This run uses the IHP SG13G2 PDK with a modified .lib file. The gates' delay, capacitance and power values were changed, so the results differ from those of the original IHP SG13G2. The other PDK files (.lef, .gds, wire RC) are unchanged.

[config.mk]
export PLATFORM = ihp-sg13g2
export DESIGN_NAME = alu_unit
export DESIGN_NICKNAME = d
export VERILOG_FILES = /design/src/rtl/alu_pkg.sv /design/src/rtl/alu_comb.sv /design/src/rtl/alu_unit.sv
export SDC_FILE = /design/constraint.sdc
export NUM_CORES = 1
export LEC_CHECK = 0
export ABC_AREA = 0
export BUFFER_PORTS_ARGS = -buffer_cell sg13g2_buf_2
export CORE_MARGIN = 24
export CORE_UTILIZATION = 30
export DETAILED_ROUTE_END_ITERATION = 12
export LIB_FILES = /design/modified/sg13g2_stdcell_typ_1p20V_25C.lib
export PLACE_DENSITY_LB_ADDON = 0.15
export SETUP_SLACK_MARGIN = 0.3
export SYNTH_ARGS = -nofsm -noshare
export SYNTH_HDL_FRONTEND = slang
export SYNTH_SLANG_ARGS = --single-unit
[constraint.sdc]
create_clock -name clk -period 3.27 [get_ports clk]
set_input_delay 0.8175 -clock clk [delete_from_list [all_inputs] [get_ports clk]]
set_output_delay 0.8175 -clock clk [all_outputs]
set_load 0.03 [all_outputs]
[src/rtl/alu_pkg.sv]
// Shared definitions for the 4-bit execute-stage ALU: opcodes, width and the
// bundled result/flag type passed from the combinational core to the register.
package alu_pkg;

  localparam int ALU_W = 4;

  localparam logic [2:0] OP_ADD = 3'b000;
  localparam logic [2:0] OP_SUB = 3'b001;
  localparam logic [2:0] OP_AND = 3'b010;
  localparam logic [2:0] OP_OR  = 3'b011;
  localparam logic [2:0] OP_XOR = 3'b100;
  localparam logic [2:0] OP_NOT = 3'b101;
  localparam logic [2:0] OP_SHL = 3'b110;
  localparam logic [2:0] OP_SHR = 3'b111;

  typedef struct packed {
    logic [ALU_W-1:0] res;
    logic             carry;
    logic             zero;
    logic             ovf;
  } alu_res_t;

  localparam alu_res_t ALU_RESET = '{res: '0, carry: 1'b0, zero: 1'b1, ovf: 1'b0};

  function automatic logic is_zero(input logic [ALU_W-1:0] v);
    return (v == '0);
  endfunction

endpackage

[src/rtl/alu_comb.sv]
// Combinational ALU core: decodes sel and produces the next result and flags.
// A 5-bit internal path captures the carry out of ADD and the borrow of SUB.
module alu_comb
  import alu_pkg::*;
(
  input  logic [2:0]       sel,
  input  logic [ALU_W-1:0] IN0,
  input  logic [ALU_W-1:0] IN1,
  output alu_res_t         nxt
);

  logic [ALU_W:0] sum;
  logic [ALU_W:0] diff;

  assign sum  = {1'b0, IN0} + {1'b0, IN1};
  assign diff = {1'b0, IN0} - {1'b0, IN1};

  always_comb begin
    nxt = '0;
    unique case (sel)
      OP_ADD: begin
        nxt.res   = sum[ALU_W-1:0];
        nxt.carry = sum[ALU_W];
        nxt.ovf   = (IN0[ALU_W-1] == IN1[ALU_W-1]) && (sum[ALU_W-1] != IN0[ALU_W-1]);
      end
      OP_SUB: begin
        // diff[4] is set exactly when IN0 < IN1 unsigned, i.e. the borrow
        nxt.res   = diff[ALU_W-1:0];
        nxt.carry = diff[ALU_W];
        nxt.ovf   = (IN0[ALU_W-1] != IN1[ALU_W-1]) && (diff[ALU_W-1] != IN0[ALU_W-1]);
      end
      OP_AND: nxt.res = IN0 & IN1;
      OP_OR:  nxt.res = IN0 | IN1;
      OP_XOR: nxt.res = IN0 ^ IN1;
      OP_NOT: nxt.res = ~IN0;
      OP_SHL: begin
        nxt.res   = {IN0[ALU_W-2:0], 1'b0};
        nxt.carry = IN0[ALU_W-1];
      end
      OP_SHR: begin
        nxt.res   = {1'b0, IN0[ALU_W-1:1]};
        nxt.carry = IN0[0];
      end
      default: nxt = '0;
    endcase
    nxt.zero = is_zero(nxt.res);
  end

endmodule

[src/rtl/alu_unit.sv]
// Execute-stage ALU: registers the result and flags from alu_comb each clock.
// No handshake: one operation is sampled on every rising clk, visible after that edge.
module alu_unit
  import alu_pkg::*;
(
  input  logic             clk,
  input  logic             rst,
  input  logic [2:0]       sel,
  input  logic [ALU_W-1:0] IN0,
  input  logic [ALU_W-1:0] IN1,
  output logic [ALU_W-1:0] OUT,
  output logic             CARRY,
  output logic             ZERO,
  output logic             OVF
);

  alu_res_t nxt;
  alu_res_t q;

  alu_comb u_comb (
    .sel (sel),
    .IN0 (IN0),
    .IN1 (IN1),
    .nxt (nxt)
  );

  // Flags and result share one register so ZERO always matches the OUT beside it.
  always_ff @(posedge clk) begin
    if (rst) q <= ALU_RESET;
    else     q <= nxt;
  end

  assign OUT   = q.res;
  assign CARRY = q.carry;
  assign ZERO  = q.zero;
  assign OVF   = q.ovf;

endmodule

[ihp-sg13g2_excerpts/config.mk]
# Some lines of ihp-sg13g2/config.mk
# A value set with ?= is a default, which the design's own settings replace.
export DONT_USE_CELLS += \
sg13g2_lgcp_1 \
sg13g2_sighold \
sg13g2_slgcp_1 \
sg13g2_dfrbp_2
export IO_PLACER_V ?= Metal2
export IO_PLACER_H ?= Metal3
export MIN_ROUTING_LAYER    ?= Metal2
export MAX_ROUTING_LAYER    ?= Metal5
[ihp-sg13g2_excerpts/tech.lef]
# Some lines of ihp-sg13g2/lef/sg13g2_tech.lef
LAYER Metal2
  TYPE ROUTING ;
  DIRECTION VERTICAL ;
  PITCH 0.48 ;
  WIDTH 0.20 ;
END Metal2
LAYER Metal3
  TYPE ROUTING ;
  DIRECTION HORIZONTAL ;
  PITCH 0.42 ;
  WIDTH 0.20 ;
END Metal3
LAYER Metal4
  TYPE ROUTING ;
  DIRECTION VERTICAL ;
  PITCH 0.48 ;
  WIDTH 0.20 ;
END Metal4
LAYER Metal5
  TYPE ROUTING ;
  DIRECTION HORIZONTAL ;
  PITCH 0.42 ;
  WIDTH 0.20 ;
END Metal5
# Some lines of ihp-sg13g2/lef/sg13g2_stdcell.lef
SITE CoreSite
  CLASS CORE ;
  SIZE 0.48 BY 3.78 ;
END CoreSite
[ihp-sg13g2_excerpts/setRC.tcl]
# Some lines of ihp-sg13g2/setRC.tcl
# kohm/um and pF/um, for estimates until the routed wires are extracted.
set_layer_rc -layer Metal2 -resistance 2.53519E-03 -capacitance 1.69121E-04
set_layer_rc -layer Metal3 -resistance 1.54329E-03 -capacitance 1.82832E-04
set_layer_rc -layer Metal4 -resistance 6.31424E-04 -capacitance 1.66454E-04
set_layer_rc -layer Metal5 -resistance 6.84051E-04 -capacitance 8.57431E-05
set_wire_rc -signal -resistance 2.07259E-03 -capacitance 1.73072E-04
set_wire_rc -clock -resistance 2.48603E-03 -capacitance 1.44812E-04
[ihp-sg13g2_excerpts/modified/cells.lib]
/* modified .lib (not the original values) */
/* Excerpt of the modified library that the flow read. Cells: for some kinds of gate, the type with
   the most instances after synthesis (run 1). It also covers part of the worst setup path after
   layout (run 1). Delay tables are given for some arcs of that path, cut to the rows and columns
   near its slews and loads. Of an arc's conditions, only those that set its delay on the path are
   kept. The other tables are samples, cut to their first index points. Everything else is left out.
   */
/* /design/modified/sg13g2_stdcell_typ_1p20V_25C.lib (modified) */
library (sg13g2_stdcell_typ_1p20V_25C) {
  delay_model : table_lookup;
  capacitive_load_unit (1,pf);
  leakage_power_unit : "1pW";
  time_unit : "1ns";
  voltage_unit : "1V";
  nom_voltage : 1.2;
  power_lut_template (POWER_7x7ds1) {
    variable_1 : input_transition_time;
    variable_2 : total_output_net_capacitance;
  }
  lu_table_template (TIMING_DELAY_7x7ds1) {
    variable_1 : input_net_transition;
    variable_2 : total_output_net_capacitance;
  }
  power_lut_template (passive_POWER_7x1ds1) {
    variable_1 : input_transition_time;
  }
  cell (sg13g2_a21oi_1) {
    area : 9.072;
    cell_leakage_power : 155.689;
    pin (Y) {
      direction : "output";
      function : "!((A1*A2)+B1)";
      max_capacitance : 0.3;
    }
    pin (A1) {
      direction : "input";
      capacitance : 0.00412907;
      rise_capacitance : 0.00409071;
      fall_capacitance : 0.00416743;
    }
    pin (A2) {
      direction : "input";
      capacitance : 0.0041778;
      rise_capacitance : 0.00424127;
      fall_capacitance : 0.00411433;
    }
    pin (B1) {
      direction : "input";
      capacitance : 0.00394326;
      rise_capacitance : 0.00403986;
      fall_capacitance : 0.00384667;
    }
  }
  cell (sg13g2_a21oi_2) {
    area : 14.5152;
    pin (Y) {
      direction : "output";
      function : "!((A1*A2)+B1)";
      max_capacitance : 0.6;
      timing () {
        related_pin : "A1";
        timing_sense : negative_unate;
        timing_type : combinational;
        cell_rise (TIMING_DELAY_7x7ds1) {
          index_1 ("0.0966, 0.174");
          index_2 ("0.001, 0.0468");
          values ( \
            "0.129885, 0.407023", \
            "0.154862, 0.459381" \
          );
        }
      }
    }
    pin (A1) {
      direction : "input";
      capacitance : 0.00796386;
      rise_capacitance : 0.00788861;
      fall_capacitance : 0.00803911;
    }
    pin (A2) {
      direction : "input";
      capacitance : 0.00832998;
      rise_capacitance : 0.00845476;
      fall_capacitance : 0.0082052;
    }
    pin (B1) {
      direction : "input";
      capacitance : 0.00772695;
      rise_capacitance : 0.00792086;
      fall_capacitance : 0.00753303;
    }
  }
  cell (sg13g2_a221oi_1) {
    area : 14.5152;
    pin (Y) {
      direction : "output";
      function : "!((A1*A2)+(B1*B2)+C1)";
      max_capacitance : 0.3;
      timing () {
        related_pin : "B1";
        timing_sense : negative_unate;
        timing_type : combinational;
        when : "(A1 * !A2 * B2 * !C1)";
        cell_fall (TIMING_DELAY_7x7ds1) {
          index_1 ("0.0966, 0.174, 0.3294, 0.6408");
          index_2 ("0.001, 0.0234");
          values ( \
            "0.149064, 0.352933", \
            "0.187808, 0.425025", \
            "0.241773, 0.539871", \
            "0.316588, 0.712365" \
          );
        }
      }
    }
    pin (A1) {
      direction : "input";
      capacitance : 0.00406417;
      rise_capacitance : 0.00402951;
      fall_capacitance : 0.00409883;
    }
    pin (A2) {
      direction : "input";
      capacitance : 0.00411338;
      rise_capacitance : 0.00417954;
      fall_capacitance : 0.00404724;
    }
    pin (B1) {
      direction : "input";
      capacitance : 0.00400661;
      rise_capacitance : 0.00399521;
      fall_capacitance : 0.004018;
    }
    pin (B2) {
      direction : "input";
      capacitance : 0.00413821;
      rise_capacitance : 0.00422679;
      fall_capacitance : 0.00404964;
    }
    pin (C1) {
      direction : "input";
      capacitance : 0.00391258;
      rise_capacitance : 0.00401872;
      fall_capacitance : 0.00380645;
    }
  }
  cell (sg13g2_and3_1) {
    area : 12.7008;
    cell_leakage_power : 259.592;
    pin (X) {
      direction : "output";
      function : "(A*B*C)";
      max_capacitance : 0.3;
      timing () {
        related_pin : "A";
        timing_sense : positive_unate;
        timing_type : combinational;
        cell_rise (TIMING_DELAY_7x7ds1) {
          index_1 ("0.0966, 0.174");
          index_2 ("0.001, 0.0234");
          values ( \
            "0.203239, 0.330356", \
            "0.241898, 0.371578" \
          );
        }
      }
    }
    pin (A) {
      direction : "input";
      capacitance : 0.00311894;
      rise_capacitance : 0.00311018;
      fall_capacitance : 0.00312768;
    }
    pin (B) {
      direction : "input";
      capacitance : 0.00309272;
      rise_capacitance : 0.00314453;
      fall_capacitance : 0.00304092;
    }
    pin (C) {
      direction : "input";
      capacitance : 0.00310265;
      rise_capacitance : 0.00316923;
      fall_capacitance : 0.00303607;
    }
  }
  cell (sg13g2_buf_16) {
    area : 45.36;
    cell_leakage_power : 2424.43;
    pin (X) {
      direction : "output";
      function : "A";
      max_capacitance : 4.8;
      internal_power () {
        related_pin : "A";
        rise_power (POWER_7x7ds1) {
          index_1 ("0.0186, 0.0966");
          index_2 ("0.001, 0.3744, 0.624");
          values ( \
            "0.0754449, 0.0839577, 0.0845251", \
            "0.0742586, 0.0801672, 0.0821281" \
          );
        }
      }
    }
    pin (A) {
      direction : "input";
      capacitance : 0.0190959;
      rise_capacitance : 0.0194161;
      fall_capacitance : 0.0187757;
    }
  }
  cell (sg13g2_buf_2) {
    area : 9.072;
    pin (X) {
      direction : "output";
      function : "A";
      max_capacitance : 0.6;
      timing () {
        related_pin : "A";
        timing_sense : positive_unate;
        timing_type : combinational;
        cell_rise (TIMING_DELAY_7x7ds1) {
          index_1 ("0.0186, 0.0966");
          index_2 ("0.001, 0.0468");
          values ( \
            "0.0599931, 0.135036", \
            "0.100054, 0.176254" \
          );
        }
      }
    }
    pin (A) {
      direction : "input";
      capacitance : 0.00293357;
      rise_capacitance : 0.00298256;
      fall_capacitance : 0.00288458;
    }
  }
  cell (sg13g2_dfrbpq_1) {
    area : 48.9888;
    cell_leakage_power : 730.038;
    pin (Q) {
      direction : "output";
      function : "IQ";
      max_capacitance : 0.3;
      timing () {
        related_pin : "CLK";
        timing_sense : non_unate;
        timing_type : rising_edge;
        cell_rise (TIMING_DELAY_7x7ds1) {
          index_1 ("0.0186, 0.0966, 0.174");
          index_2 ("0.001, 0.0234");
          values ( \
            "0.234468, 0.332334", \
            "0.290824, 0.389553", \
            "0.329328, 0.427875" \
          );
        }
      }
    }
    pin (CLK) {
      direction : "input";
      capacitance : 0.00382216;
      rise_capacitance : 0.0040977;
      fall_capacitance : 0.00350069;
      internal_power () {
        rise_power (passive_POWER_7x1ds1) {
          index_1 ("0.0186, 0.0966");
          values ( \
            "0.0118201, 0.0114067" \
          );
        }
      }
    }
    pin (D) {
      direction : "input";
      capacitance : 0.00195908;
      rise_capacitance : 0.00194515;
      fall_capacitance : 0.00197301;
    }
    pin (RESET_B) {
      direction : "input";
      capacitance : 0.00701959;
      rise_capacitance : 0.00703329;
      fall_capacitance : 0.00700816;
    }
    ff (IQ,IQN) {
      clear : "RESET_B'";
      clocked_on : "CLK";
      next_state : "D";
    }
  }
  cell (sg13g2_inv_1) {
    area : 5.4432;
    cell_leakage_power : 90.0946;
    pin (Y) {
      direction : "output";
      function : "!(A)";
      max_capacitance : 0.3;
      timing () {
        related_pin : "A";
        timing_sense : negative_unate;
        timing_type : combinational;
        cell_rise (TIMING_DELAY_7x7ds1) {
          index_1 ("0.0186, 0.0966, 0.174");
          index_2 ("0.001, 0.0234");
          values ( \
            "0.0285849, 0.118007", \
            "0.0553684, 0.177057", \
            "0.0687484, 0.223832" \
          );
        }
      }
    }
    pin (A) {
      direction : "input";
      capacitance : 0.00344094;
      rise_capacitance : 0.00350304;
      fall_capacitance : 0.00337885;
    }
  }
  cell (sg13g2_mux2_1) {
    area : 18.144;
    cell_leakage_power : 468.044;
    pin (X) {
      direction : "output";
      function : "(!S*A0)+(S*A1)";
      max_capacitance : 0.3;
      timing () {
        related_pin : "A0";
        timing_sense : positive_unate;
        timing_type : combinational;
        cell_rise (TIMING_DELAY_7x7ds1) {
          index_1 ("0.0186, 0.0966");
          index_2 ("0.001, 0.0234");
          values ( \
            "0.151637, 0.287182", \
            "0.2198, 0.355984" \
          );
        }
      }
    }
    pin (A0) {
      direction : "input";
      capacitance : 0.00333666;
      rise_capacitance : 0.00338761;
      fall_capacitance : 0.0032857;
    }
    pin (A1) {
      direction : "input";
      capacitance : 0.00346153;
      rise_capacitance : 0.00351228;
      fall_capacitance : 0.00341078;
    }
    pin (S) {
      direction : "input";
      capacitance : 0.00606037;
      rise_capacitance : 0.00611591;
      fall_capacitance : 0.00600484;
    }
  }
  cell (sg13g2_nand2_1) {
    area : 7.2576;
    cell_leakage_power : 108.057;
    pin (Y) {
      direction : "output";
      function : "!(A*B)";
      max_capacitance : 0.3;
      timing () {
        related_pin : "A";
        timing_sense : negative_unate;
        timing_type : combinational;
        cell_rise (TIMING_DELAY_7x7ds1) {
          index_1 ("0.0186, 0.0966");
          index_2 ("0.001, 0.0234, 0.039");
          values ( \
            "0.0388478, 0.148531, 0.222464", \
            "0.0747366, 0.221467, 0.298038" \
          );
        }
      }
      internal_power () {
        related_pin : "B";
        rise_power (POWER_7x7ds1) {
          index_1 ("0.0186, 0.0966, 0.174");
          index_2 ("0.001, 0.0234");
          values ( \
            "0.00138107, 0.00148553", \
            "0.00127306, 0.00138915", \
            "0.00135543, 0.00134549" \
          );
        }
      }
    }
    pin (A) {
      direction : "input";
      capacitance : 0.00392486;
      rise_capacitance : 0.00398159;
      fall_capacitance : 0.00386814;
    }
    pin (B) {
      direction : "input";
      capacitance : 0.00405024;
      rise_capacitance : 0.0042106;
      fall_capacitance : 0.00388987;
    }
  }
  cell (sg13g2_nor2_1) {
    area : 7.2576;
    cell_leakage_power : 189.066;
    pin (Y) {
      direction : "output";
      function : "!(A+B)";
      max_capacitance : 0.3;
    }
    pin (A) {
      direction : "input";
      capacitance : 0.00288865;
      rise_capacitance : 0.00286157;
      fall_capacitance : 0.00291572;
    }
    pin (B) {
      direction : "input";
      capacitance : 0.00277311;
      rise_capacitance : 0.00284313;
      fall_capacitance : 0.00270307;
    }
  }
  cell (sg13g2_nor4_2) {
    area : 21.7728;
    pin (Y) {
      direction : "output";
      function : "!(A+B+C+D)";
      max_capacitance : 0.6;
      timing () {
        related_pin : "C";
        timing_sense : negative_unate;
        timing_type : combinational;
        cell_rise (TIMING_DELAY_7x7ds1) {
          index_1 ("0.174, 0.3294, 0.6408");
          index_2 ("0.001, 0.0468");
          values ( \
            "0.24643, 0.783804", \
            "0.289345, 0.876326", \
            "0.346181, 1.0438" \
          );
        }
      }
    }
    pin (A) {
      direction : "input";
      capacitance : 0.00547094;
      rise_capacitance : 0.00540773;
      fall_capacitance : 0.00553413;
    }
    pin (B) {
      direction : "input";
      capacitance : 0.0054313;
      rise_capacitance : 0.00541482;
      fall_capacitance : 0.00544778;
    }
    pin (C) {
      direction : "input";
      capacitance : 0.00538846;
      rise_capacitance : 0.00541514;
      fall_capacitance : 0.00536177;
    }
    pin (D) {
      direction : "input";
      capacitance : 0.00525727;
      rise_capacitance : 0.00543275;
      fall_capacitance : 0.0050818;
    }
  }
  cell (sg13g2_o21ai_1) {
    area : 9.072;
    cell_leakage_power : 191.226;
    pin (Y) {
      direction : "output";
      function : "!((A1+A2)*B1)";
      max_capacitance : 0.3;
      timing () {
        related_pin : "A2";
        timing_sense : negative_unate;
        timing_type : combinational;
        cell_fall (TIMING_DELAY_7x7ds1) {
          index_1 ("0.0186, 0.0966, 0.174");
          index_2 ("0.001, 0.0234");
          values ( \
            "0.0483666, 0.164418", \
            "0.0769557, 0.207551", \
            "0.0925837, 0.243112" \
          );
        }
      }
    }
    pin (A1) {
      direction : "input";
      capacitance : 0.00397843;
      rise_capacitance : 0.00408773;
      fall_capacitance : 0.00386913;
    }
    pin (A2) {
      direction : "input";
      capacitance : 0.00394191;
      rise_capacitance : 0.0041625;
      fall_capacitance : 0.00372132;
    }
    pin (B1) {
      direction : "input";
      capacitance : 0.00378736;
      rise_capacitance : 0.00389355;
      fall_capacitance : 0.00368118;
    }
  }
  cell (sg13g2_or2_2) {
    area : 10.8864;
    cell_leakage_power : 464.008;
    pin (X) {
      direction : "output";
      function : "(A+B)";
      max_capacitance : 0.6;
      timing () {
        related_pin : "A";
        timing_sense : positive_unate;
        timing_type : combinational;
        cell_rise (TIMING_DELAY_7x7ds1) {
          index_1 ("0.0186, 0.0966, 0.174");
          index_2 ("0.001, 0.0468");
          values ( \
            "0.0832217, 0.172734", \
            "0.135153, 0.225625", \
            "0.170628, 0.263779" \
          );
        }
      }
    }
    pin (A) {
      direction : "input";
      capacitance : 0.00275082;
      rise_capacitance : 0.00273769;
      fall_capacitance : 0.00276396;
    }
    pin (B) {
      direction : "input";
      capacitance : 0.00255767;
      rise_capacitance : 0.00261635;
      fall_capacitance : 0.00249897;
    }
  }
  cell (sg13g2_tiehi) {
    area : 7.2576;
    cell_leakage_power : 94.0671;
    pin (L_HI) {
      direction : "output";
      function : "1";
    }
  }
  cell (sg13g2_xnor2_1) {
    area : 14.5152;
    cell_leakage_power : 251.249;
    pin (Y) {
      direction : "output";
      function : "!(A^B)";
      max_capacitance : 0.3;
      timing () {
        related_pin : "A";
        timing_sense : non_unate;
        timing_type : combinational;
        cell_rise (TIMING_DELAY_7x7ds1) {
          index_1 ("0.0186, 0.0966, 0.174");
          index_2 ("0.001, 0.0234, 0.039");
          values ( \
            "0.0913854, 0.313177, 0.464263", \
            "0.137656, 0.367219, 0.518917", \
            "0.166399, 0.413897, 0.566904" \
          );
        }
      }
    }
    pin (A) {
      direction : "input";
      capacitance : 0.00539692;
      rise_capacitance : 0.00542878;
      fall_capacitance : 0.00536506;
    }
    pin (B) {
      direction : "input";
      capacitance : 0.00488478;
      rise_capacitance : 0.00490523;
      fall_capacitance : 0.00486433;
    }
  }
}
Results with the modified .lib:
The excerpt's cells in the synthesized netlist (run 1):

Cells by type
* nand2_1: number 18, total area 130.6 um^2
* nor2_1: number 13, total area 94.3 um^2
* o21ai_1: number 11, total area 99.8 um^2
* a21oi_1: number 9, total area 81.6 um^2
* dfrbpq_1: number 7, total area 342.9 um^2
* buf_16: number 4, total area 181.4 um^2
* nor4_2: number 4, total area 87.1 um^2
* a221oi_1: number 4, total area 58.1 um^2
* inv_1: number 4, total area 21.8 um^2
* mux2_1: number 3, total area 54.4 um^2
* and3_1: number 2, total area 25.4 um^2
* a21oi_2: number 1, total area 14.5 um^2
* xnor2_1: number 1, total area 14.5 um^2
* or2_2: number 1, total area 10.9 um^2
* tiehi: number 1, total area 7.3 um^2
* other types (18): number 49, total area 573.3 um^2
* all cells: number 132, total area 1798.0 um^2

Cell delays on the worst setup path of the routed design (run 1):

With extracted wires. A load is pins plus wire; the timer also models wire resistance, so a delay can differ from the table's value at that load.

* kind: input to register
* input arrival: 0.8175 ns

Arc by arc
* buf_2: pins A->X, edge in and out rise->rise, input wire delay 0.0000 ns, input transition 0.0001 ns, fanout 8, load capacitance 0.0420 pF, arc delay 0.1170 ns, arrival at the output 0.9346 ns
* and3_1: pins A->X, edge in and out rise->rise, input wire delay 0.0005 ns, input transition 0.1003 ns, fanout 2, load capacitance 0.0103 pF, arc delay 0.2580 ns, arrival at the output 1.1931 ns
* o21ai_1: pins A2->Y, edge in and out rise->fall, input wire delay 0.0001 ns, input transition 0.0990 ns, fanout 2, load capacitance 0.0188 pF, arc delay 0.1816 ns, arrival at the output 1.3748 ns
* a21oi_2: pins A1->Y, edge in and out fall->rise, input wire delay 0.0002 ns, input transition 0.1598 ns, fanout 4, load capacitance 0.0289 pF, arc delay 0.3322 ns, arrival at the output 1.7072 ns
* a221oi_1: pins B1->Y, edge in and out rise->fall, input wire delay 0.0006 ns, input transition 0.2890 ns, fanout 1, load capacitance 0.0062 pF, arc delay 0.2932 ns, arrival at the output 2.0010 ns
* nor4_2: pins C->Y, edge in and out fall->rise, input wire delay 0.0001 ns, input transition 0.2332 ns, fanout 2, load capacitance 0.0135 pF, arc delay 0.4148 ns, arrival at the output 2.4159 ns
* a21o_1: pins A1->X, edge in and out rise->rise, input wire delay 0.0002 ns, input transition 0.3508 ns, fanout 1, load capacitance 0.0032 pF, arc delay 0.3675 ns, arrival at the output 2.7837 ns

* data arrival time: 2.7837 ns
* data required time: 3.2556 ns
* path slack: 0.4719 ns

Results with the modified .lib:
==> results of run 1 <==
## per-layer routing
layer | global-route usage | up-vias
Metal1 | - | 534
Metal2 | 0.0780 | 421
Metal3 | 0.0486 | 6
Metal4 | 0 | 0
Metal5 | 0 | -
## where the power goes
group          switching, mW  internal (mW)
logic                 0.0514         0.0256
registers           0.000827          0.131
clock network         0.0237         0.0458
total                 0.0759          0.203
## area by class of cell
cell class                 instances  area (um2)  share of cell area
multi-input combinational        108        1130               0.596
timing repair buffer              32         269               0.142
tie                                7        50.8              0.0269
inverter                           7        43.5              0.0230
clock buffer                       4        58.1              0.0307
sequential                         7         343               0.181
## per-stage QoR
step | area [um2] | setup slack, ps | cells | hold WS [ps] | util
floorplan | 1840 | 690 | 138 | 911 | -
global placement | 1830 | 221 | 161 | 1090 | 0.329
detailed placement | 1830 | 301 | 161 | 1090 | 0.329
CTS | 1890 | 478 | 165 | 892 | 0.340
global route | 1890 | 284 | 165 | 913 | 0.341
finish | 1890 | 472 | 165 | 883 | 0.341
## registers in the layout, indices dropped and copies added (netlist names)
register / flops
OVF: 1
OUT: 4
ZERO: 1
CARRY: 1
## timing repair
| action | CTS | global route |
|---|---|---|
| endpoints found under the setup margin | 0 | 2 |
| gates resized for setup | 0 | 2 |
| setup buffers | 0 | 0 |
## Yosys cell counts (all sizes together) (2+ instances only)
master | count | area share
nand2 | 18 | 0.073
nor2 | 13 | 0.052
o21ai | 11 | 0.056
a21oi | 10 | 0.053
buf | 9 | 0.16
nand3 | 9 | 0.045
dfrbpq | 7 | 0.19
inv | 7 | 0.024
nor4 | 7 | 0.067
nor3 | 6 | 0.034
a21o | 4 | 0.028
a221oi | 4 | 0.032
mux2 | 4 | 0.041
nand2b | 4 | 0.026
nand3b | 4 | 0.028
nor2b | 4 | 0.022
a22oi | 2 | 0.012
and3 | 2 | 0.014
nand4 | 2 | 0.012
## how the worst max path moves through the flow
stage          startpoint  endpoint  slack (ps)  depth (start not counted)
2_1_floorplan      IN0[0]       OVF         690                          7
3_3_place_gp       IN1[1]      ZERO         220                          7
3_5_place_dp       IN1[1]      ZERO         300                          7
4_1_cts            IN1[1]      ZERO         480                          7
5_1_grt            IN1[0]       OVF         280                          8
6_report           IN1[1]      ZERO         470                          7
## worst max-delay path, delay by kind of cell
kind	cells	cell delay, ps
buf+inv	1	120
simple gates	2	670
compound gates	4	1170
## logic make-up (layout without fill, tap and decap cells)
| family | Yosys count | in the layout | synth area share |
|---|---|---|---|
| AO/OA/AOI/OAI | 31 | 31 | 0.182 |
| XOR/XNOR | 2 | 2 | 0.0161 |
| buffers and inverters | 16 | 43 | 0.181 |
| flip-flops | 7 | 7 | 0.191 |
| multiplexers | 4 | 4 | 0.0414 |
| other | 1 | 7 | 0.00404 |
| AND/OR/NAND/NOR | 71 | 71 | 0.385 |
==> metrics.md, run 1 <==
| Metric | Value |
|---|---|
| Status | `finished clean` |
| Port Buf Inserts | `19` |
| Slowest cell delay on critical path | `410 ps` |
| Most frequent cells in the layout | `buf_2 (20), nand2_1 (18), nor2_1 (13)` |
| Worst Tran Pin Value | `378 ps` |
| Reg clk slew, reported paths | `40 ps` |
| Cells after Synth | `132` |
| CTS tree | `built` |
| DR vias | `961` |
| Maximum buffer depth of the clock tree | `2` |
| WL Metal4 | `26 um` |
| Final-report max-slew violation count | `0` |
| Synthesized area per cell | `13.6 um2` |
| Antenna violations before repair | `0` |
| IO Count | `20` |
| Worst EP required | `3260 ps` |
| Drt via density | `5.82` |
| Number of diodes | `0` |
| Final setup violation count | `0` |
| Max Fclk | `357 MHz` |
| Worst rel slew slack | `0.849` |
| Crit-path max FO | `8` |
| Pin count of the biggest net entering global routing | `9` |
| Top Metal Used | `Metal4` |
| Initial core utilization | `0.324` |
| Hold path cells | `2` |
| Crit share post-route | `0.856` |
| Tmin final | `2800 ps` |
| RSZ-0062 raised after global routing | `true` |
| Routed Wire Length | `3470 um` |
| WL Metal3 | `1590 um` |
| Post-synth cell types | `33` |
| Chip Height | `125 um` |
| Main synth FF type | `dfrbpq_1` |
| Final Hold Fails | `0` |
| CTS Root Cell | `buf_4` |
| Dpl hpwl | `2960 um` |
| Yosys reg bits | `7` |
| Grt ovf | `0` |
| # DRC | `0` |
| Layout Nets | `179` |
| Pre-Repair DR Iteration Count | `4` |
| GPL Wtd Cong | `0.492` |
| Worst min-delay path endpoint | `OUT[1]` |
| HP Start | `rst` |
| Die area | `15700 um2` |
| CP endpoint kind | `flip-flop` |
| Slowest CP cell | `nor4_2` |
| Setup TNS | `0 ps` |
| Most common cell after layout, fill and taps aside | `buf_2` |
| Cell area after synthesis | `1800 um2` |
| All-Layer GR Usage | `0.0308` |
| Post-route ant nets | `0` |
| FILL cells | `393` |
| H-tree levels | `1` |
| Clock sinks | `7` |
| Register area share after synthesis | `0.191` |
| P&R area growth vs syn | `5.15%` |
| Total CTS buffers | `3` |
| Syn. warnings | `1` |
| CP Launch Type | `input port` |
| PD cells | `148 nW/um2` |
| Post-CTS Hold Fix Bufs | `0` |
| Area of the core | `5550 um2` |
| WL per Instance | `21.0 um` |
| Number of global-route vias before repair | `981` |
| Tap Count | `0` |
| Die Span X | `125 um` |
| Static leakage | `376 nW` |
| Crit path arrival time | `2780 ps` |
| Share of cells above drive strength 1 | `0.236` |
| Hold Path Class | `input port to flip-flop` |
| Max-fanout violation count | `0` |
| PnR Total Power | `279 uW` |
| WL Metal2 | `1850 um` |
| Critical path type | `input port to flip-flop` |
| Cell breakdown of the critical path | `buf_2, and3_1, o21ai_1, a21oi_2, a221oi_1, nor4_2, a21o_1` |
| Peak VDD IR | `0.667 mV` |
| # rows | `19` |
| Max cap viols | `0` |
| First-pass GRT wire length | `5730 um` |
| DRT iter0 DRCs | `38` |
Power figures use the tool's default switching activity.
==> inputs of run 2 (changes only) <==
--- a/config.mk
+++ b/config.mk
@@ -15,4 +15,5 @@
 export SETUP_SLACK_MARGIN = 0.3
 export SYNTH_ARGS = -nofsm -noshare
 export SYNTH_HDL_FRONTEND = slang
+export SYNTH_HIERARCHICAL = 1
 export SYNTH_SLANG_ARGS = --single-unit
==> constraint.sdc (replaced) <==
create_clock -name clk -period 3.27 [get_ports clk]
set_input_delay 0.8175 -clock clk [delete_from_list [all_inputs] [get_ports clk]]
set_output_delay 0.8175 -clock clk [all_outputs]
set_load 0.01 [all_outputs]
Results with the modified .lib:
==> metrics.md, run 2 <==
| Metric | Value |
|---|---|
| Status | `finished clean` |
| Number of diodes | `0` |
| First-pass GRT wire length | `5310 um` |
| Most frequent cells in the layout | `buf_2 (19), o21ai_1 (15), buf_1 (14)` |
| Post-CTS Hold Fix Bufs | `0` |
| Share of the synthesized area in the top cell type | `0.221` |
| Reg clk slew, reported paths | `40 ps` |
| Hold Path Class | `input port to flip-flop` |
| Clock sinks | `7` |
| Maximum buffer depth of the clock tree | `2` |
| Most common cell after layout, fill and taps aside | `buf_2` |
| Synth top area cells | `dfrbpq_1 (22%), o21ai_1 (8.8%), a21oi_1 (7.0%)` |
| Crit path arrival time | `2770 ps` |
| WL Metal4 | `21 um` |
| FILL cells | `345` |
| Cell with the most instances after synthesis | `o21ai_1` |
| Main synth FF type | `dfrbpq_1` |
| Metal3 usage | `0.0492` |
| Drt via density | `5.73` |
| IO Count | `20` |
| Number of global-route vias before repair | `935` |
| Min Hold Slack | `895 ps` |
| Most Crowded Layer GR | `Metal2` |
| Metal4 Usage GRT | `0` |
| Pre-CTS WS | `269 ps` |
| Peak VDD IR | `0.611 mV` |
| Max-fanout violation count | `0` |
| Final-report max-slew violation count | `0` |
| Critical path type | `input port to flip-flop` |
| Register area share after synthesis | `0.221` |
| GPL Wtd Cong | `0.495` |
| Max cap viols | `0` |
| All-Layer GR Usage | `0.0321` |
| Crit-path max FO | `5` |
| Pre-Repair DR Iteration Count | `4` |
| WL Metal2 | `1730 um` |
| Initial core utilization | `0.319` |
| Cell area after synthesis | `1550 um2` |
| CTS tree | `built` |
| Die area | `14400 um2` |
| Antenna violations before repair | `0` |
| # DRC | `0` |
| Final Hold Fails | `0` |
| H-tree levels | `1` |
| Synth cell count leaders | `o21ai_1 (15), a21oi_1 (12), nand2_1 (11)` |
| Yosys reg bits | `7` |
| CTS Root Cell | `buf_4` |
| Port Buf Inserts | `19` |
| Pin count of the biggest net entering global routing | `9` |
| Crit share post-route | `0.851` |
| Cell taking the most area after synthesis | `dfrbpq_1` |
| CP Launch Type | `input port` |
| Die Span X | `120 um` |
| P&R area growth vs syn | `15.7%` |
| Max Fclk | `359 MHz` |
| Synthesized area per cell | `12.6 um2` |
| HP Start | `rst` |
| Syn. warnings | `4` |
| Share of cells above drive strength 1 | `0.222` |
| Crit path launch | `IN1[0]` |
| Post-route ant nets | `0` |
| Dpl hpwl | `2670 um` |
| Worst Tran Pin Value | `287 ps` |
| WL Metal3 | `1420 um` |
| RSZ-0062 raised after global routing | `false` |
| Layout Nets | `172` |
| Cells after Synth | `123` |
| Post-synth cell types | `29` |
| Grt ovf | `0` |
| DR vias | `906` |
| WL per Instance | `20.1 um` |
| PD cells | `154 nW/um2` |
| Area of the core | `4870 um2` |
| DRT iter0 DRCs | `57` |
| Util after Layout | `0.369` |
| Final setup violation count | `0` |
| CP endpoint kind | `flip-flop` |
| Largest register FFs | `4` |
| Tmin final | `2780 ps` |
| Tap Count | `0` |
| Setup TNS | `0 ps` |
| Total CTS buffers | `3` |
| Worst rel slew slack | `0.886` |
| Worst EP required | `3260 ps` |
| Static leakage | `316 nW` |
| Metal2 Usage GRT | `0.0833` |
| # rows | `18` |
| PnR worst setup slack | `486 ps` |
| Chip Height | `120 um` |
| Routed Wire Length | `3180 um` |
-- run 2: cell types whose count changed after synthesis, moves of 4 or more --
cell / change
or2_1: +5
nand3b_1: -4
nand2_1: -7
nor2b_2: +6
nand3_1: -5
o21ai_1: +4
nor2_1: -8
-- run 2: critical path, stage by stage --
cell	delay [ps]
buf_2	90
nor2b_2	250
a221oi_1	220
nor3_2	250
mux2_2	450
a21o_1	270
a21oi_1	160
nor2b_2	250
-- run 2: per-layer routing --
metal / vias up / share of wire
Metal1: 496 / -
Metal2: 404 / 0.55
Metal3: 6 / 0.45
Metal4: 0 / 0.0066
Metal5: - / 0
-- run 2: cell families (layout without fill, tap and decap cells) --
logic type                count (synthesis)  after routing  synth area share
AOI/OAI and AO/OA                        36             36             0.232
xor gates and xnor gates                  2              2            0.0187
buffers and inverters                    15             44             0.110
DFF                                       7              7             0.221
muxes                                     5              5            0.0608
other                                     1              7           0.00468
and+or+nand+nor                          57             57             0.353
-- run 2: metrics by stage --
stage / cells / power (mW) / area, um2
finish: 158 / 0.276 / 1790
global placement: 153 / 0.206 / 1730
detailed placement: 153 / 0.206 / 1730
CTS: 157 / 0.277 / 1790
global route: 158 / 0.292 / 1790
floorplan: 129 / 0.186 / 1590
-- run 2: worst paths after layout --
| kind | end | slack (ps) | depth (start not counted) |
|---|---|---|---|
| worst max-delay path | OVF | 490 | 8 |
| worst min-delay path | OUT[1] | 900 | 2 |
-- run 2: area by class of cell --
class / instances / area (um2) / area share
sequential: 7 / 343 / 0.191
inverter: 7 / 38.1 / 0.0212
clock buffer: 4 / 58.1 / 0.0324
multi-input combinational: 100 / 1030 / 0.574
timing repair buffer: 33 / 274 / 0.153
tie: 7 / 50.8 / 0.0283
-- run 2: power breakdown --
part           internal (mW)  switching (mW)  total, mW
clock                 0.0458          0.0245     0.0706
sequential             0.131        0.000882      0.132
combinational         0.0291          0.0440     0.0731
-- run 2: repair_timing --
item,in CTS,in global routing
endpoints found under the setup margin,0,1
setup buffers,0,1
resized for setup,0,0
==> inputs of run 3 (changes only) <==
--- a/config.mk
+++ b/config.mk
@@ -5,7 +5,7 @@
 export SDC_FILE = /design/constraint.sdc
 export NUM_CORES = 1
 export LEC_CHECK = 0
-export ABC_AREA = 0
+export ABC_AREA = 1
 export BUFFER_PORTS_ARGS = -buffer_cell sg13g2_buf_2
 export CORE_MARGIN = 24
 export CORE_UTILIZATION = 30
Results with the modified .lib:
==> metrics.md, run 3 <==
| Metric | Value |
|---|---|
| Reg clk slew, reported paths | `40 ps` |
| Placed Area | `1720 um2` |
| Final Hold Fails | `0` |
| Clock sinks | `7` |
| Post-CTS Hold Fix Bufs | `0` |
| Synth top area cells | `dfrbpq_1 (23%), nor2_1 (12%), o21ai_1 (11%)` |
| Worst Tran Pin Value | `353 ps` |
| Routed Wire Length | `2940 um` |
| Number of diodes | `0` |
| Worst EP required | `3280 ps` |
| PD cells | `150 nW/um2` |
| Crit-path max FO | `6` |
| Cell taking the most area after synthesis | `dfrbpq_1` |
| Pre-Repair DR Iteration Count | `4` |
| Dpl hpwl | `2550 um` |
| Max-fanout violation count | `0` |
| P&R area growth vs syn | `16.9%` |
| Internal Power | `199 uW` |
| Yosys reg bits | `7` |
| Port Buf Inserts | `19` |
| WL per Instance | `16.9 um` |
| Status | `finished clean` |
| DR vias | `863` |
| Setup TNS | `0 ps` |
| DRT iter0 DRCs | `77` |
| Critical path type | `input port to flip-flop` |
| Sw frac | `0.255` |
| Synth cell count leaders | `inv_1 (27), nor2_1 (26), o21ai_1 (19)` |
| # rows | `18` |
| Antenna violations before repair | `0` |
| Part of the power in combinational logic | `0.237` |
| GPL Wtd Cong | `0.510` |
| Cell area after synthesis | `1520 um2` |
| Post-CTS setup buffers | `0` |
| IO Count | `20` |
| Tmin final | `2550 ps` |
| FILL cells | `347` |
| Drt via density | `4.96` |
| H-tree levels | `1` |
| Max Fclk | `392 MHz` |
| Post-route ant nets | `0` |
| Worst rel slew slack | `0.859` |
| All-Layer GR Usage | `0.0309` |
| Final-report max-slew violation count | `0` |
| First-pass GRT wire length | `4920 um` |
| Number of global-route vias before repair | `870` |
| Layout Nets | `188` |
| Share of cells above drive strength 1 | `0.299` |
| Static leakage | `317 nW` |
| # DRC | `0` |
| Min Hold Slack | `873 ps` |
| Main synth FF type | `dfrbpq_1` |
| Final setup violation count | `0` |
| CP Launch Type | `input port` |
| Clock share of power | `0.265` |
| Crit share post-route | `0.781` |
| Grt ovf | `0` |
| Total CTS buffers | `3` |
| Die Span X | `119 um` |
| Cells after Synth | `145` |
| Flop pwr share | `0.497` |
| Largest register FFs | `4` |
| Initial core utilization | `0.315` |
| Hold Path Class | `input port to flip-flop` |
| Post_cts resized | `0` |
| CTS Root Cell | `buf_4` |
| Pin count of the biggest net entering global routing | `9` |
| Post-synth cell types | `21` |
| Maximum buffer depth of the clock tree | `2` |
| Synthesized area per cell | `10.5 um2` |
| Area of the core | `4830 um2` |
| Peak VDD IR | `0.578 mV` |
| Die area | `14200 um2` |
| Most frequent cells in the layout | `inv_1 (27), nor2_1 (26), buf_2 (19), o21ai_1 (19), nand2_1 (15)` |
| Share of the synthesized area in the top cell type | `0.226` |
| RSZ-0062 raised after global routing | `false` |
| Register area share after synthesis | `0.226` |
| Chip Height | `119 um` |
| Tap Count | `0` |
| NetSw | `68.1 uW` |
| Final Cell Area | `1780 um2` |
| Crit path arrival time | `2560 ps` |
| CTS tree | `built` |
| CP endpoint kind | `flip-flop` |
| Most common cell after layout, fill and taps aside | `inv_1` |
| Cell with the most instances after synthesis | `inv_1` |
| Max cap viols | `0` |
| Syn. warnings | `4` |
-- run 3: cell count changes after synthesis, moves of 4 or more --
cell,change
nand2_2,+4
nor3_1,-5
nor2_1,+21
inv_2,+5
nand2_1,+4
a21oi_1,-11
o21ai_1,+4
inv_1,+20
nand2b_1,-5
nor2_2,+13
and2_1,-4
-- run 3: through the flow --
stage / instances / worst slack [ps] / total power [mW] / util
finish: 174 / 717 / 0.267 / 0.368
detailed placement: 170 / 529 / 0.199 / 0.356
floorplan: 151 / 975 / 0.176 / -
global route: 174 / 477 / 0.283 / 0.368
CTS: 174 / 715 / 0.270 / 0.368
global placement: 170 / 535 / 0.199 / 0.356
-- run 3: worst max-delay path, stage by stage --
cell     delay (ps)
buf_2           100
buf_1           170
or3_1           230
nor2b_1         110
nor2_1          140
nand2_1         150
nor2_1          150
nand2_1         150
nor2b_2         150
nand2_1         160
nor2_2          120
or2_1           110
-- run 3: cell type report --
type / count / area [um2] / share of cell area
multi-input combinational: 103 / 953 / 0.536
sequential: 7 / 343 / 0.193
inverter: 33 / 194 / 0.109
timing repair buffer: 20 / 180 / 0.101
clock buffer: 4 / 58.1 / 0.0327
tie: 7 / 50.8 / 0.0286
-- run 3: final timing paths --
path | startpoint | endpoint | slack [ps] | cells after the start
min | rst | OUT[2] | 870 | 2
max | sel[2] | ZERO | 720 | 12
-- run 3: cell families (layout without fill, tap and decap cells) --
group | Yosys count | in the layout | synth area share
AO/OA/AOI/OAI | 22 | 22 | 0.136
XOR/XNOR | 4 | 4 | 0.0382
buffers and inverters | 34 | 57 | 0.143
flip-flops | 7 | 7 | 0.226
other | 1 | 7 | 0.00477
AND/OR/NAND/NOR | 77 | 77 | 0.452
-- run 3: layer usage --
metal,track usage,wire [um]
Metal2,0.0784,1510
Metal3,0.0488,1360
Metal4,0,65
Metal5,0,0
-- run 3: power groups by stage --
stage / clock [mW] / sequential (mW) / combinational (mW)
floorplan: 0 / 0.136 / 0.0401
global placement: 0 / 0.134 / 0.0644
detailed placement: 0 / 0.134 / 0.0643
CTS: 0.0727 / 0.133 / 0.0645
global route: 0.0766 / 0.133 / 0.0736
finish: 0.0709 / 0.133 / 0.0634
